The PDK used here is ASAP7 with modified .lib files: the timing, capacitance and power values were changed, while the .lef, .gds and wire RC files are unchanged. All results below are for the modified .lib, and differ from what the original PDK gives.

### src/rtl/axis_pkg.sv
// Shared definitions for the AXI-Stream sum accumulator: adder sum width,
// the sum word type and a constant-foldable ceil(log2) helper.
package axis_pkg;

  localparam int SUM_W = 16;

  typedef logic [SUM_W-1:0] sum_t;

  // Number of bits needed to count 0..value-1 (minimum 1 for value <= 2).
  function automatic int clog2(input int value);
    int r;
    int v;
    r = 0;
    v = value - 1;
    while (v > 0) begin
      r++;
      v = v >> 1;
    end
    if (r == 0) r = 1;
    return r;
  endfunction

endpackage

### src/rtl/axis_sum_accumulator_acc_add_sat.sv
// Combinational accumulate step: acc + zero-extended sum word, with carry out.
// Build option AXIS_SUM_ACCUMULATOR_SATURATE_EN clamps the result on carry.
module acc_add_sat
  import axis_pkg::*;
#(
  parameter int OUT_W = 20
) (
  input  logic [OUT_W-1:0] acc_i,
  input  sum_t             data_i,
  output logic [OUT_W-1:0] sum_o,
  output logic             carry_o
);

  logic [OUT_W:0] raw;

  assign raw     = {1'b0, acc_i} + {{(OUT_W + 1 - SUM_W){1'b0}}, data_i};
  assign carry_o = raw[OUT_W];

`ifdef AXIS_SUM_ACCUMULATOR_SATURATE_EN
  // A clamped acc keeps re-clamping on any nonzero beat and holds on zero,
  // so the group total stays at full scale until the group ends.
  assign sum_o = raw[OUT_W] ? {OUT_W{1'b1}} : raw[OUT_W-1:0];
`else
  assign sum_o = raw[OUT_W-1:0];
`endif

endmodule

### src/rtl/axis_sum_accumulator.sv
// Accumulates BEATS input sums into one OUT_W-bit total on a registered
// AXI-Stream master port. Optional macro: AXIS_SUM_ACCUMULATOR_SATURATE_EN.
module axis_sum_accumulator
  import axis_pkg::*;
#(
  parameter int BEATS = 4,
  parameter int OUT_W = 20
) (
  input  logic             clk,
  input  logic             rst_n,
  input  logic [SUM_W-1:0] s_axis_data,
  input  logic             s_axis_valid,
  output logic             s_axis_ready,
  output logic [OUT_W-1:0] m_axis_data,
  output logic             m_axis_valid,
  input  logic             m_axis_ready,
  output logic             m_axis_ovf
);

  localparam int CNT_W = clog2(BEATS);
  localparam logic [CNT_W-1:0] LAST_CNT = CNT_W'(BEATS - 1);

  logic [CNT_W-1:0] cnt_q, cnt_d;
  logic [OUT_W-1:0] acc_q, acc_d;
  logic             ovf_q, ovf_d;
  logic [OUT_W-1:0] m_data_q, m_data_d;
  logic             m_valid_q, m_valid_d;
  logic             m_ovf_q, m_ovf_d;

  logic [OUT_W-1:0] step_sum;
  logic             step_carry;
  logic             last_beat;
  logic             out_free;
  logic             in_fire;

  acc_add_sat #(.OUT_W(OUT_W)) u_add (
    .acc_i   (acc_q),
    .data_i  (s_axis_data),
    .sum_o   (step_sum),
    .carry_o (step_carry)
  );

  assign last_beat    = (cnt_q == LAST_CNT);
  assign out_free     = !m_valid_q || m_axis_ready;
  // Only the final beat needs the output register, so earlier beats never stall.
  assign s_axis_ready = !last_beat || out_free;
  assign in_fire      = s_axis_valid && s_axis_ready;

  // NOTE: every always_comb target gets a default first so no path infers a latch.
  always_comb begin
    cnt_d     = cnt_q;
    acc_d     = acc_q;
    ovf_d     = ovf_q;
    m_data_d  = m_data_q;
    m_ovf_d   = m_ovf_q;
    m_valid_d = m_valid_q;

    if (m_valid_q && m_axis_ready) m_valid_d = 1'b0;

    if (in_fire) begin
      if (last_beat) begin
        // Loading here overrides the drain above: back-to-back totals, no bubble.
        m_data_d  = step_sum;
        m_ovf_d   = ovf_q || step_carry;
        m_valid_d = 1'b1;
        acc_d     = '0;
        cnt_d     = '0;
        ovf_d     = 1'b0;
      end else begin
        acc_d = step_sum;
        cnt_d = cnt_q + 1'b1;
        ovf_d = ovf_q || step_carry;
      end
    end
  end

  // NOTE: sequential state uses non-blocking assignments only, so every
  // register samples pre-edge values regardless of statement order.
  always_ff @(posedge clk or negedge rst_n) begin
    if (!rst_n) begin
      cnt_q     <= '0;
      acc_q     <= '0;
      ovf_q     <= 1'b0;
      m_data_q  <= '0;
      m_valid_q <= 1'b0;
      m_ovf_q   <= 1'b0;
    end else begin
      cnt_q     <= cnt_d;
      acc_q     <= acc_d;
      ovf_q     <= ovf_d;
      m_data_q  <= m_data_d;
      m_valid_q <= m_valid_d;
      m_ovf_q   <= m_ovf_d;
    end
  end

  assign m_axis_data  = m_data_q;
  assign m_axis_valid = m_valid_q;
  assign m_axis_ovf   = m_ovf_q;

endmodule

### config.mk
export PLATFORM = asap7
export DESIGN_NAME = axis_sum_accumulator
export DESIGN_NICKNAME = d
export VERILOG_FILES = /design/src/rtl/axis_pkg.sv /design/src/rtl/axis_sum_accumulator_acc_add_sat.sv /design/src/rtl/axis_sum_accumulator.sv
export SDC_FILE = /design/constraint.sdc
export NUM_CORES = 1
export LEC_CHECK = 0
export ABC_AREA = 1
export BUFFER_PORTS_ARGS = -buffer_cell BUFx2_ASAP7_75t_R
export CORE_MARGIN = 1
export CORE_UTILIZATION = 50
export CORNER = TC
export DETAILED_ROUTE_END_ITERATION = 16
export PLACE_DENSITY = 0.8
export SYNTH_ARGS = -nofsm -noshare
export SYNTH_HDL_FRONTEND = slang
export SYNTH_SLANG_ARGS = --single-unit
export TC_NLDM_LIB_FILES = /design/modified/asap7sc7p5t_AO_RVT_TT_nldm_211120.lib /design/modified/asap7sc7p5t_INVBUF_RVT_TT_nldm_220122.lib /design/modified/asap7sc7p5t_OA_RVT_TT_nldm_211120.lib /design/modified/asap7sc7p5t_SIMPLE_RVT_TT_nldm_211120.lib /design/modified/asap7sc7p5t_SEQ_RVT_TT_nldm_220123.lib
### constraint.sdc
# times in ps, capacitances in fF
create_clock -name clk -period 495 [get_ports clk]
set_clock_uncertainty 15 [all_clocks]
set_input_delay 148.5 -clock clk [delete_from_list [all_inputs] [get_ports clk]]
set_output_delay 148.5 -clock clk [all_outputs]
set_load 1 [all_outputs]
### asap7_excerpts/config.mk
# Excerpt of asap7/config.mk
# The design's config.mk overrides what is set with ?=.
export DONT_USE_CELLS          = *x1p*_ASAP7* *xp*_ASAP7*
export DONT_USE_CELLS          += SDF* ICG*
export MIN_ROUTING_LAYER       ?= M2
export MIN_CLK_ROUTING_LAYER   ?= M4
export MAX_ROUTING_LAYER       ?= M7
### asap7_excerpts/tech.lef
# Excerpt of asap7/lef/asap7_tech_1x_201209.lef
LAYER M1
  TYPE ROUTING ;
  DIRECTION VERTICAL ;
  PITCH 0.036 ;
  WIDTH 0.018 ;
END M1
LAYER M2
  TYPE ROUTING ;
  DIRECTION HORIZONTAL ;
  WIDTH 0.018 ;
  PITCH 0.045 0.036 ;
END M2
LAYER M3
  TYPE ROUTING ;
  DIRECTION VERTICAL ;
  PITCH 0.036 ;
  WIDTH 0.018 ;
END M3
LAYER M4
  TYPE ROUTING ;
  DIRECTION HORIZONTAL ;
  PITCH 0.048 ;
  WIDTH 0.024 ;
END M4
LAYER M5
  TYPE ROUTING ;
  DIRECTION VERTICAL ;
  PITCH 0.048 ;
  WIDTH 0.024 ;
END M5
LAYER M6
  TYPE ROUTING ;
  DIRECTION HORIZONTAL ;
  PITCH 0.064 ;
  WIDTH 0.032 ;
END M6
LAYER M7
  TYPE ROUTING ;
  DIRECTION VERTICAL ;
  PITCH 0.064 ;
  WIDTH 0.032 ;
  TYPE ROUTING ;
  DIRECTION VERTICAL ;
END M7
# Excerpt of asap7/lef/asap7sc7p5t_28_R_1x_220121a.lef
SITE asap7sc7p5t
  CLASS CORE ;
  SIZE 0.054 BY 0.270 ;
END asap7sc7p5t
### asap7_excerpts/setRC.tcl
# Excerpt of asap7/setRC.tcl
# Resistance in kohm and capacitance in fF, per um of wire. Final timing uses extracted values instead.
set_layer_rc -layer M2 -resistance 4.62311E-02 -capacitance 1.84542E-01
set_layer_rc -layer M3 -resistance 3.63251E-02 -capacitance 1.53955E-01
set_layer_rc -layer M4 -resistance 2.03083E-02 -capacitance 1.89434E-01
set_layer_rc -layer M5 -resistance 1.93005E-02 -capacitance 1.71593E-01
set_layer_rc -layer M6 -resistance 1.18619E-02 -capacitance 1.76146E-01
set_layer_rc -layer M7 -resistance 1.25311E-02 -capacitance 1.47030E-01
set_wire_rc -signal -resistance 3.23151E-02 -capacitance 1.73323E-01
set_wire_rc -clock -resistance 5.13971E-02 -capacitance 1.44549E-01
### asap7_excerpts/modified/cells.lib
/* Modified .lib (not the original ASAP7 values) */
/* An excerpt, not the whole library; the values are the modified ones that the flow read. Cells:
   for some kinds of gate, the type with the most instances after synthesis. Some cells of the worst
   setup path after layout are included. Delay tables are given for some arcs of that path, cut to
   the rows and columns near its slews and loads. Where several tables fit an arc's edges, the
   slowest sets its delay; tables that set no delay on this path are left out. Further tables are
   examples, with their first few index points only. All files have the units and conditions of the
   first. Everything else is left out. */
/* /design/modified/asap7sc7p5t_AO_RVT_TT_nldm_211120.lib (modified) */
library (asap7sc7p5t_AO_RVT_TT_nldm_211120) {
  delay_model : table_lookup;
  capacitive_load_unit (1,ff);
  leakage_power_unit : "1pW";
  time_unit : "1ps";
  voltage_unit : "1V";
  nom_voltage : 0.7;
  lu_table_template (delay_template_7x7_x1) {
    variable_1 : input_net_transition;
    variable_2 : total_output_net_capacitance;
  }
  power_lut_template (power_template_7x7_x1) {
    variable_1 : input_transition_time;
    variable_2 : total_output_net_capacitance;
  }
  cell (AOI21x1_ASAP7_75t_R) {
    area : 0.11664;
    leakage_power () {
      value : 91.4105;
    }
    pin (Y) {
      direction : output;
      function : "(!A1 * !B) + (!A2 * !B)";
      timing () {
        related_pin : "B";
        timing_sense : negative_unate;
        timing_type : combinational;
        when : "(A1 * !A2)";
        cell_rise (delay_template_7x7_x1) {
          index_1 ("40, 80");
          index_2 ("0.36, 0.72, 1.44");
          values ( \
            "20.5419, 23.3874, 28.4166", \
            "26.4802, 30.3765, 37.0681" \
          );
        }
      }
      internal_power () {
        related_pin : "B";
        when : "(!A1 * !A2)";
        rise_power (power_template_7x7_x1) {
          index_1 ("5, 10");
          index_2 ("0.36, 0.72, 1.44");
          values ( \
            "0.405851, 0.412166, 0.419872", \
            "0.396659, 0.404514, 0.411619" \
          );
        }
      }
    }
    pin (A1) {
      direction : input;
      capacitance : 1.13477;
      rise_capacitance : 1.12081;
      fall_capacitance : 1.13477;
    }
    pin (A2) {
      direction : input;
      capacitance : 0.982555;
      rise_capacitance : 0.982555;
      fall_capacitance : 0.981714;
    }
    pin (B) {
      direction : input;
      capacitance : 1.15706;
      rise_capacitance : 1.15706;
      fall_capacitance : 1.15505;
    }
  }
}
/* /design/modified/asap7sc7p5t_INVBUF_RVT_TT_nldm_220122.lib (modified) */
library (asap7sc7p5t_INVBUF_RVT_TT_nldm_211120) {
  lu_table_template (delay_template_7x7_x1) {
    variable_1 : input_net_transition;
    variable_2 : total_output_net_capacitance;
  }
  cell (BUFx2_ASAP7_75t_R) {
    area : 0.0729;
    leakage_power () {
      value : 95.4982;
    }
    pin (Y) {
      direction : output;
      function : "A";
      timing () {
        related_pin : "A";
        timing_sense : positive_unate;
        timing_type : combinational;
        cell_rise (delay_template_7x7_x1) {
          index_1 ("5, 10, 20");
          index_2 ("1.44, 2.88");
          values ( \
            "15.0824, 18.0353", \
            "16.6656, 19.5565", \
            "19.5428, 22.4532" \
          );
        }
      }
    }
    pin (A) {
      direction : input;
      capacitance : 0.721277;
      rise_capacitance : 0.721277;
      fall_capacitance : 0.72121;
    }
  }
  cell (INVx1_ASAP7_75t_R) {
    area : 0.04374;
    leakage_power () {
      value : 26.6026;
    }
    pin (Y) {
      direction : output;
      function : "!A";
      timing () {
        related_pin : "A";
        timing_sense : negative_unate;
        timing_type : combinational;
        cell_rise (delay_template_7x7_x1) {
          index_1 ("20, 40, 80, 160");
          index_2 ("2.88, 5.76");
          values ( \
            "29.4188, 45.1159", \
            "39.2482, 55.547", \
            "53.8496, 75.5042", \
            "73.7548, 103.931" \
          );
        }
      }
    }
    pin (A) {
      direction : input;
      capacitance : 0.8617;
      rise_capacitance : 0.8617;
      fall_capacitance : 0.861309;
    }
  }
}
/* /design/modified/asap7sc7p5t_OA_RVT_TT_nldm_211120.lib (modified) */
library (asap7sc7p5t_OA_RVT_TT_nldm_211120) {
  lu_table_template (delay_template_7x7_x1) {
    variable_1 : input_net_transition;
    variable_2 : total_output_net_capacitance;
  }
  cell (OAI21x1_ASAP7_75t_R) {
    area : 0.11664;
    leakage_power () {
      value : 84.051;
    }
    pin (Y) {
      direction : output;
      function : "(!A1 * !A2) + (!B)";
      timing () {
        related_pin : "A2";
        timing_sense : negative_unate;
        timing_type : combinational;
        cell_fall (delay_template_7x7_x1) {
          index_1 ("40, 80");
          index_2 ("1.44, 2.88");
          values ( \
            "20.3231, 26.3706", \
            "26.0984, 33.7006" \
          );
        }
      }
    }
    pin (A1) {
      direction : input;
      capacitance : 1.36825;
      rise_capacitance : 1.36825;
      fall_capacitance : 1.34937;
    }
    pin (A2) {
      direction : input;
      capacitance : 1.17157;
      rise_capacitance : 1.17157;
      fall_capacitance : 1.17148;
    }
    pin (B) {
      direction : input;
      capacitance : 1.53835;
      rise_capacitance : 1.53572;
      fall_capacitance : 1.53835;
    }
  }
}
/* /design/modified/asap7sc7p5t_SIMPLE_RVT_TT_nldm_211120.lib (modified) */
library (asap7sc7p5t_SIMPLE_RVT_TT_nldm_211120) {
  lu_table_template (delay_template_7x7_x1) {
    variable_1 : input_net_transition;
    variable_2 : total_output_net_capacitance;
  }
  power_lut_template (power_template_7x7_x1) {
    variable_1 : input_transition_time;
    variable_2 : total_output_net_capacitance;
  }
  cell (AND2x2_ASAP7_75t_R) {
    area : 0.08748;
    leakage_power () {
      value : 112.34;
    }
    pin (Y) {
      direction : output;
      function : "(A * B)";
      timing () {
        related_pin : "A";
        timing_sense : positive_unate;
        timing_type : combinational;
        cell_rise (delay_template_7x7_x1) {
          index_1 ("5, 10");
          index_2 ("1.44, 2.88, 5.76");
          values ( \
            "26.2929, 31.1413, 39.565", \
            "27.9319, 32.7657, 41.2218" \
          );
        }
      }
    }
    pin (A) {
      direction : input;
      capacitance : 0.555825;
      rise_capacitance : 0.555825;
      fall_capacitance : 0.540618;
    }
    pin (B) {
      direction : input;
      capacitance : 0.60527;
      rise_capacitance : 0.604929;
      fall_capacitance : 0.60527;
    }
  }
  cell (FAx1_ASAP7_75t_R) {
    area : 0.20412;
    leakage_power () {
      value : 157.02;
    }
    pin (CON) {
      direction : output;
      function : "(!A * !B) + (!A * !CI) + (!B * !CI)";
      timing () {
        related_pin : "A";
        timing_sense : negative_unate;
        timing_type : combinational;
        when : "(!B * CI)";
        cell_fall (delay_template_7x7_x1) {
          index_1 ("40, 80");
          index_2 ("0.72, 1.44, 2.88");
          values ( \
            "28.0422, 33.8248, 44.5233", \
            "35.3985, 42.3859, 54.744" \
          );
        }
      }
    }
    pin (SN) {
      direction : output;
      function : "(A * B * !CI) + (A * !B * CI) + (!A * B * CI) + (!A * !B * !CI)";
    }
    pin (A) {
      direction : input;
      capacitance : 2.42986;
      rise_capacitance : 2.42498;
      fall_capacitance : 2.42986;
    }
    pin (B) {
      direction : input;
      capacitance : 2.65562;
      rise_capacitance : 2.65449;
      fall_capacitance : 2.65562;
    }
    pin (CI) {
      direction : input;
      capacitance : 1.98763;
      rise_capacitance : 1.98476;
      fall_capacitance : 1.98763;
    }
  }
  cell (NAND2x1_ASAP7_75t_R) {
    area : 0.08748;
    leakage_power () {
      value : 60.2154;
    }
    pin (Y) {
      direction : output;
      function : "(!A) + (!B)";
      timing () {
        related_pin : "A";
        timing_sense : negative_unate;
        timing_type : combinational;
        cell_fall (delay_template_7x7_x1) {
          index_1 ("20, 40, 80");
          index_2 ("1.44, 2.88");
          values ( \
            "16.0319, 21.457", \
            "19.8971, 26.2387", \
            "25.0257, 33.1415" \
          );
        }
      }
    }
    pin (A) {
      direction : input;
      capacitance : 1.22783;
      rise_capacitance : 1.22783;
      fall_capacitance : 1.18292;
    }
    pin (B) {
      direction : input;
      capacitance : 1.22801;
      rise_capacitance : 1.22617;
      fall_capacitance : 1.22801;
    }
  }
  cell (NOR2x1_ASAP7_75t_R) {
    area : 0.08748;
    leakage_power () {
      value : 59.0852;
    }
    pin (Y) {
      direction : output;
      function : "(!A * !B)";
      timing () {
        related_pin : "A";
        timing_sense : negative_unate;
        timing_type : combinational;
        cell_rise (delay_template_7x7_x1) {
          index_1 ("5, 10");
          index_2 ("0.72, 1.44, 2.88");
          values ( \
            "13.1995, 17.1897, 25.0504", \
            "15.338, 19.3596, 27.2612" \
          );
        }
      }
      internal_power () {
        related_pin : "B";
        rise_power (power_template_7x7_x1) {
          index_1 ("5, 10, 20");
          index_2 ("0.72, 1.44");
          values ( \
            "0.323875, 0.330222", \
            "0.313607, 0.323374", \
            "0.306557, 0.311761" \
          );
        }
      }
    }
    pin (A) {
      direction : input;
      capacitance : 1.19162;
      rise_capacitance : 1.14685;
      fall_capacitance : 1.19162;
    }
    pin (B) {
      direction : input;
      capacitance : 1.21044;
      rise_capacitance : 1.21044;
      fall_capacitance : 1.2075;
    }
  }
  cell (OR2x2_ASAP7_75t_R) {
    area : 0.08748;
    leakage_power () {
      value : 108.134;
    }
    pin (Y) {
      direction : output;
      function : "(A) + (B)";
      timing () {
        related_pin : "A";
        timing_sense : positive_unate;
        timing_type : combinational;
        cell_rise (delay_template_7x7_x1) {
          index_1 ("5, 10");
          index_2 ("1.44, 2.88");
          values ( \
            "20.9329, 24.7499", \
            "22.9289, 26.7639" \
          );
        }
      }
    }
    pin (A) {
      direction : input;
      capacitance : 0.618195;
      rise_capacitance : 0.604459;
      fall_capacitance : 0.618195;
    }
    pin (B) {
      direction : input;
      capacitance : 0.635332;
      rise_capacitance : 0.635332;
      fall_capacitance : 0.633862;
    }
  }
  cell (TIEHIx1_ASAP7_75t_R) {
    area : 0.04374;
    leakage_power () {
      value : 0.701466;
    }
    pin (H) {
      direction : output;
      function : "1";
    }
  }
  cell (XNOR2x2_ASAP7_75t_R) {
    area : 0.16038;
    leakage_power () {
      value : 130.095;
    }
    pin (Y) {
      direction : output;
      function : "(A * B) + (!A * !B)";
      timing () {
        related_pin : "A";
        timing_sense : positive_unate;
        timing_type : combinational;
        when : "B";
        cell_rise (delay_template_7x7_x1) {
          index_1 ("5, 10");
          index_2 ("1.44, 2.88");
          values ( \
            "31.5052, 36.8221", \
            "33.1663, 38.4826" \
          );
        }
      }
    }
    pin (A) {
      direction : input;
      capacitance : 1.26445;
      rise_capacitance : 1.25891;
      fall_capacitance : 1.26445;
    }
    pin (B) {
      direction : input;
      capacitance : 1.22245;
      rise_capacitance : 1.22245;
      fall_capacitance : 1.0865;
    }
  }
}
/* /design/modified/asap7sc7p5t_SEQ_RVT_TT_nldm_220123.lib (modified) */
library (asap7sc7p5t_SEQ_RVT_TT_nldm_220123) {
  lu_table_template (delay_template_7x7) {
    variable_1 : input_net_transition;
    variable_2 : total_output_net_capacitance;
  }
  power_lut_template (passive_power_template_7x1) {
    variable_1 : input_transition_time;
  }
  cell (DFFASRHQNx1_ASAP7_75t_R) {
    area : 0.37908;
    leakage_power () {
      value : 150.049;
    }
    pin (QN) {
      direction : output;
      function : "IQN";
      timing () {
        related_pin : "CLK";
        timing_sense : non_unate;
        timing_type : rising_edge;
        cell_fall (delay_template_7x7) {
          index_1 ("20, 40, 80");
          index_2 ("0.72, 1.44, 2.88, 5.76");
          values ( \
            "93.5379, 103.044, 117.859, 139.752", \
            "102.76, 112.277, 127.097, 148.997", \
            "116.125, 125.673, 140.497, 162.403" \
          );
        }
      }
    }
    pin (CLK) {
      direction : input;
      capacitance : 0.481415;
      rise_capacitance : 0.481415;
      fall_capacitance : 0.47954;
      internal_power () {
        when : "(!D * !RESETN * !SETN * !QN)";
        rise_power (passive_power_template_7x1) {
          index_1 ("5, 10, 20");
          values ( \
            "0.435233, 0.430496, 0.422542" \
          );
        }
      }
    }
    pin (D) {
      direction : input;
      capacitance : 0.584146;
      rise_capacitance : 0.584146;
      fall_capacitance : 0.581105;
    }
    pin (RESETN) {
      direction : input;
      capacitance : 0.769382;
      rise_capacitance : 0.769382;
      fall_capacitance : 0.766817;
    }
    pin (SETN) {
      direction : input;
      capacitance : 1.12263;
      rise_capacitance : 1.12033;
      fall_capacitance : 1.12263;
    }
    ff (IQN,IQNN) {
      clear : "!SETN";
      clocked_on : "CLK";
      next_state : "!D";
      preset : "!RESETN";
    }
  }
}
The following results are with the modified .lib, not the original.
Use of the excerpt's cells after synthesis
Instances and area
  INVx1: number 62, area of all instances 2.712 um^2
  DFFASRHQNx1: number 45, area of all instances 17.059 um^2
  NOR2x1: number 39, area of all instances 3.412 um^2
  NAND2x1: number 34, area of all instances 2.974 um^2
  AOI21x1: number 32, area of all instances 3.732 um^2
  OAI21x1: number 21, area of all instances 2.449 um^2
  XNOR2x2: number 17, area of all instances 2.726 um^2
  AND2x2: number 9, area of all instances 0.787 um^2
  BUFx2: number 8, area of all instances 0.583 um^2
  OR2x2: number 5, area of all instances 0.437 um^2
  FAx1: number 1, area of all instances 0.204 um^2
  TIEHIx1: number 1, area of all instances 0.044 um^2
  other types (17): number 77, area of all instances 8.777 um^2
  all cells: number 351, area of all instances 45.898 um^2

Cell delays on the worst setup path of the routed design
With extracted wires. A load is pins plus wire; the timer also models wire resistance, so a delay can differ from the table's value at that load.
Launch
  kind: register to register
  clock arrival at the launching flip-flop: 53.1 ps
Arc by arc
  DFFASRHQNx1: pins CLK -> QN, edge in and out rise -> fall, wire delay to the input 0.0 ps, input transition 41.1 ps, load 1.93 fF, arc delay 117.6 ps, output arrival 170.7 ps
  INVx1: pins A -> Y, edge in and out fall -> rise, wire delay to the input 0.2 ps, input transition 52.0 ps, load 2.99 fF, arc delay 44.2 ps, output arrival 215.1 ps
  FAx1: pins A -> CON, edge in and out rise -> fall, wire delay to the input 0.2 ps, input transition 53.1 ps, load 2.40 fF, arc delay 44.0 ps, output arrival 259.3 ps
  AOI21x1: pins B -> Y, edge in and out fall -> rise, wire delay to the input 0.3 ps, input transition 57.7 ps, load 1.31 fF, arc delay 31.2 ps, output arrival 290.8 ps
  NAND2x1: pins A -> Y, edge in and out rise -> fall, wire delay to the input 0.1 ps, input transition 35.4 ps, load 2.03 fF, arc delay 21.5 ps, output arrival 312.3 ps
  AOI21x1: pins A2 -> Y, edge in and out fall -> rise, wire delay to the input 0.1 ps, input transition 24.6 ps, load 2.98 fF, arc delay 29.6 ps, output arrival 342.1 ps
  OAI21x1: pins A2 -> Y, edge in and out rise -> fall, wire delay to the input 0.2 ps, input transition 42.6 ps, load 2.57 fF, arc delay 25.4 ps, output arrival 367.7 ps
  NAND2x1: pins A -> Y, edge in and out fall -> rise, wire delay to the input 0.3 ps, input transition 31.6 ps, load 2.50 fF, arc delay 33.2 ps, output arrival 401.2 ps
  AOI21x1: pins A2 -> Y, edge in and out rise -> fall, wire delay to the input 0.2 ps, input transition 39.4 ps, load 2.34 fF, arc delay 24.1 ps, output arrival 425.5 ps
  NAND2x1: pins B -> Y, edge in and out fall -> rise, wire delay to the input 0.1 ps, input transition 30.1 ps, load 1.31 fF, arc delay 23.0 ps, output arrival 448.6 ps
  NAND2x1: pins A -> Y, edge in and out rise -> fall, wire delay to the input 0.1 ps, input transition 40.6 ps, load 2.32 fF, arc delay 23.8 ps, output arrival 472.5 ps
  AOI21x1: pins A2 -> Y, edge in and out fall -> rise, wire delay to the input 0.1 ps, input transition 27.2 ps, load 0.71 fF, arc delay 18.7 ps, output arrival 491.4 ps
At the end point
  arrival: 491.4 ps
  data required time: 504.3 ps
  setup slack: 12.9 ps

The following results are with the modified .lib, not the original.
==> impl_metrics.toml <==
[routing]
first_pass_iters = 2
via_count = 3309
drc = 0
wirelength_um = 856
detail_route.wl_per_cell_um = 1.56
routed_via_density = 6.03
drtIter0Drc = 33
ant_nets = 0

[synth]
synth_area_leaders = "DFFASRHQNx1 (37%), AOI21x1 (8.1%), NOR2x1 (7.4%)"
yosysWarnings = 1
synth_area_um2 = 45.9
ys_ff_latch = 45
yosysUniqueCellTypes = 29
synth_cells = 351
yosysTopAreaCellShare_pct = 37.2
ys_seq_area_share_pct = 37.2
yosysTopAreaCell = "DFFASRHQNx1"
synth_area_per_cell_um2 = 0.131

[timing]
min_period_ps = 482
slew_violations = 0
fin_crit_sh_pct = 97.4
hold_viol_final = 0
rsz0062_at_grt = "true"
max_freq_mhz = 2070
finalSetupViolations = 0
slew_headroom_pct = 40.7
fin_ws_ps = 12.9
tightest_slew_ps = 190

[setup_path]
worst-setup-path-type = "register to register"
critPathCaptureType = "register"
worst-path-max-fanout = 3
worstPathArrival_ps = 491
cp_data_required_time_ps = 504
worst_setup_path_start_kind = "register"
reg2reg_slack_ps = 13

[min_path]
min_path_type = "input pin to register"

[flow_run]
maxCapViolations = 0

[outcome]
status = "complete, no violations"

[placement]
io_buffers = 42
place_ws_ps = -59.3
gp_congestion = 0.541
hpwlAfterDp_um = 672
post_dp_cell_area_um2 = 56.1

[cts]
root_buffer = "BUFx2"
cts_max_level = 2
tritoncts_num_sinks = 45
cts_buffers = 5
clkTransAtPathRegs_ps = 41
cts_tree = "done"
clock_latency_ps = 53
clockBufferDepth = 2
ctsHoldBuffers = 0

[finish]
drive_gt1_share_pct = 31.5
num-fill-cells = 487
seq_area_um2 = 17.1
multi_input_comb_area_um2 = 25.3
nNetsFinal = 499
fin_util_pct = 63.7
antenna_cells = 0
area_delta_synth_final_pct = 24.7
fin_area_um2 = 57.2

[die]
die_h_um = 11.6
dieArea_um2 = 134
start_util_pct = 51.1
rows = 35
design.core.area_um2 = 89.8
pin_count = 43
die_width_um = 11.6

[power]
p_per_area_nw_per_um2 = 16600
leakage_nw = 24.8
peakVddDrop_v = 0.00400
finalPower_mw = 0.952

[global_route]
grt_pass1_vias = 3221
grt_pass1_wl_um = 1410
grt-ovfl-total = 0
grtUsageTotal_pct = 8.04
grt_max_degree = 46
-- logic make-up (layout without fill, tap and decap cells) --
logic type / count (synthesis) / after routing / synth area share, %
compound gates: 100 / 100 / 24.5
buf+inv: 75 / 159 / 7.85
simple gates: 102 / 102 / 20.5
other cells: 1 / 45 / 0.0953
fa+ha+maj: 2 / 2 / 0.731
flops: 45 / 45 / 37.2
xor+xnor: 26 / 26 / 9.12
-- path summary, 6_finish.rpt --
check                              from              end  depth (start not counted)
min                        m_axis_ready     m_axis_valid                          2
max                            acc_q[1]  m_axis_data[18]                         11
min in group asynchronous         rst_n   m_axis_data[5]                          1
max in group asynchronous         rst_n         acc_q[7]                          1
min reg2reg                m_axis_valid     m_axis_valid                          1
max reg2reg                    acc_q[1]  m_axis_data[18]                         11
-- metal layers --
metal | GRT usage (%) | wire, um | up-vias
M1 | - | - | 1309
M2 | 16.6 | 298 | 1802
M3 | 18.2 | 463 | 164
M4 | 1.96 | 68 | 34
M5 | 2.03 | 25 | 0
M6 | 0 | 0 | 0
M7 | 0 | 0 | -
-- report_power, final --
part / switching (mW) / internal [mW] / leakage [nW]
combinational: 0.278 / 0.283 / 20.1
sequential: 0.0424 / 0.281 / 3.98
clock: 0.0390 / 0.0276 / 0.671
-- metrics by stage --
step	instances	setup TNS, ps	hold WS, ps
2_1_floorplan	395	-79.4	81.8
3_3_place_gp	537	-776	85.9
3_5_place_dp	537	-849	86.4
4_1_cts	545	0	69.2
5_1_grt	549	-11.7	68.7
6_report	549	0	70.5
-- sequential cells by signal, indices dropped and copies added (netlist names) --
signal        flops
m_axis_data      20
m_axis_ovf        1
acc_q            20
ovf_q             1
m_axis_valid      1
cnt_q             2
-- area by class of cell --
| class | count | share of cell area, % |
|---|---|---|
| multi-input combinational | 230 | 44.1 |
| inverter | 67 | 5.76 |
| tie | 45 | 3.44 |
| timing repair buffer | 84 | 11.9 |
| clock buffer | 7 | 1.32 |
| sequential | 45 | 29.8 |
| tap | 70 | 3.57 |
| clock inverter | 1 | 0.102 |
-- cell usage in the layout, fill, tap and decap left out --
| cell type | n |
|---|---|
| INVx1 | 61 |
| BUFx6f | 1 |
| OR4x1 | 1 |
| DFFASRHQNx1 | 45 |
| AO22x1 | 9 |
| XOR2x2 | 8 |
| BUFx16f | 1 |
| NOR2x2 | 4 |
| INVx2 | 5 |
| OR3x1 | 3 |
| NAND3x1 | 1 |
| NOR2x1 | 38 |
| OAI22x1 | 4 |
| AOI211x1 | 1 |
| NAND2x2 | 4 |
| BUFx3 | 41 |
| AOI21x1 | 32 |
| XNOR2x1 | 1 |
| TIEHIx1 | 45 |
| INVx3 | 1 |
| BUFx2 | 48 |
| XNOR2x2 | 17 |
| OAI21x1 | 21 |
| AO21x1 | 25 |
| AND3x1 | 3 |
| OA21x2 | 5 |
| NAND2x1 | 34 |
| OR2x2 | 5 |
| CKINVDCx8 | 1 |
| MAJx2 | 1 |
| FAx1 | 1 |
| AND2x2 | 9 |
| AOI22x1 | 3 |
-- synth_stat cells --
cell	number
INVx1	62
DFFASRHQNx1	45
NOR2x1	39
NAND2x1	34
AOI21x1	32
AO21x1	25
OAI21x1	21
XNOR2x2	17
AND2x2	9
AO22x1	9
BUFx2	8
XOR2x2	8
OA21x2	5
OR2x2	5
INVx2	4
NAND2x2	4
OAI22x1	4
AND3x1	3
AOI22x1	3
NOR2x2	3
OR3x1	3
AOI211x1	1
FAx1	1
INVx3	1
MAJx2	1
NAND3x1	1
OR4x1	1
TIEHIx1	1
XNOR2x1	1
-- critical path: stages (launching register included) --
cell and delay [ps]:
DFFASRHQNx1 118, INVx1 44, FAx1 44, AOI21x1 31
NAND2x1 21, AOI21x1 30, OAI21x1 25, NAND2x1 33
AOI21x1 24, NAND2x1 23, NAND2x1 24, AOI21x1 19
-- timing repair --
item / CTS / global route
setup endpoints to repair: 6 / 15
cloned: 0 / 0
hold endpoints to repair: 0 / 0
setup buffers: 0 / 4
pin swaps: 2 / 6
gates resized for setup: 0 / 0
No activity file was read; power rests on OpenSTA's default activity.
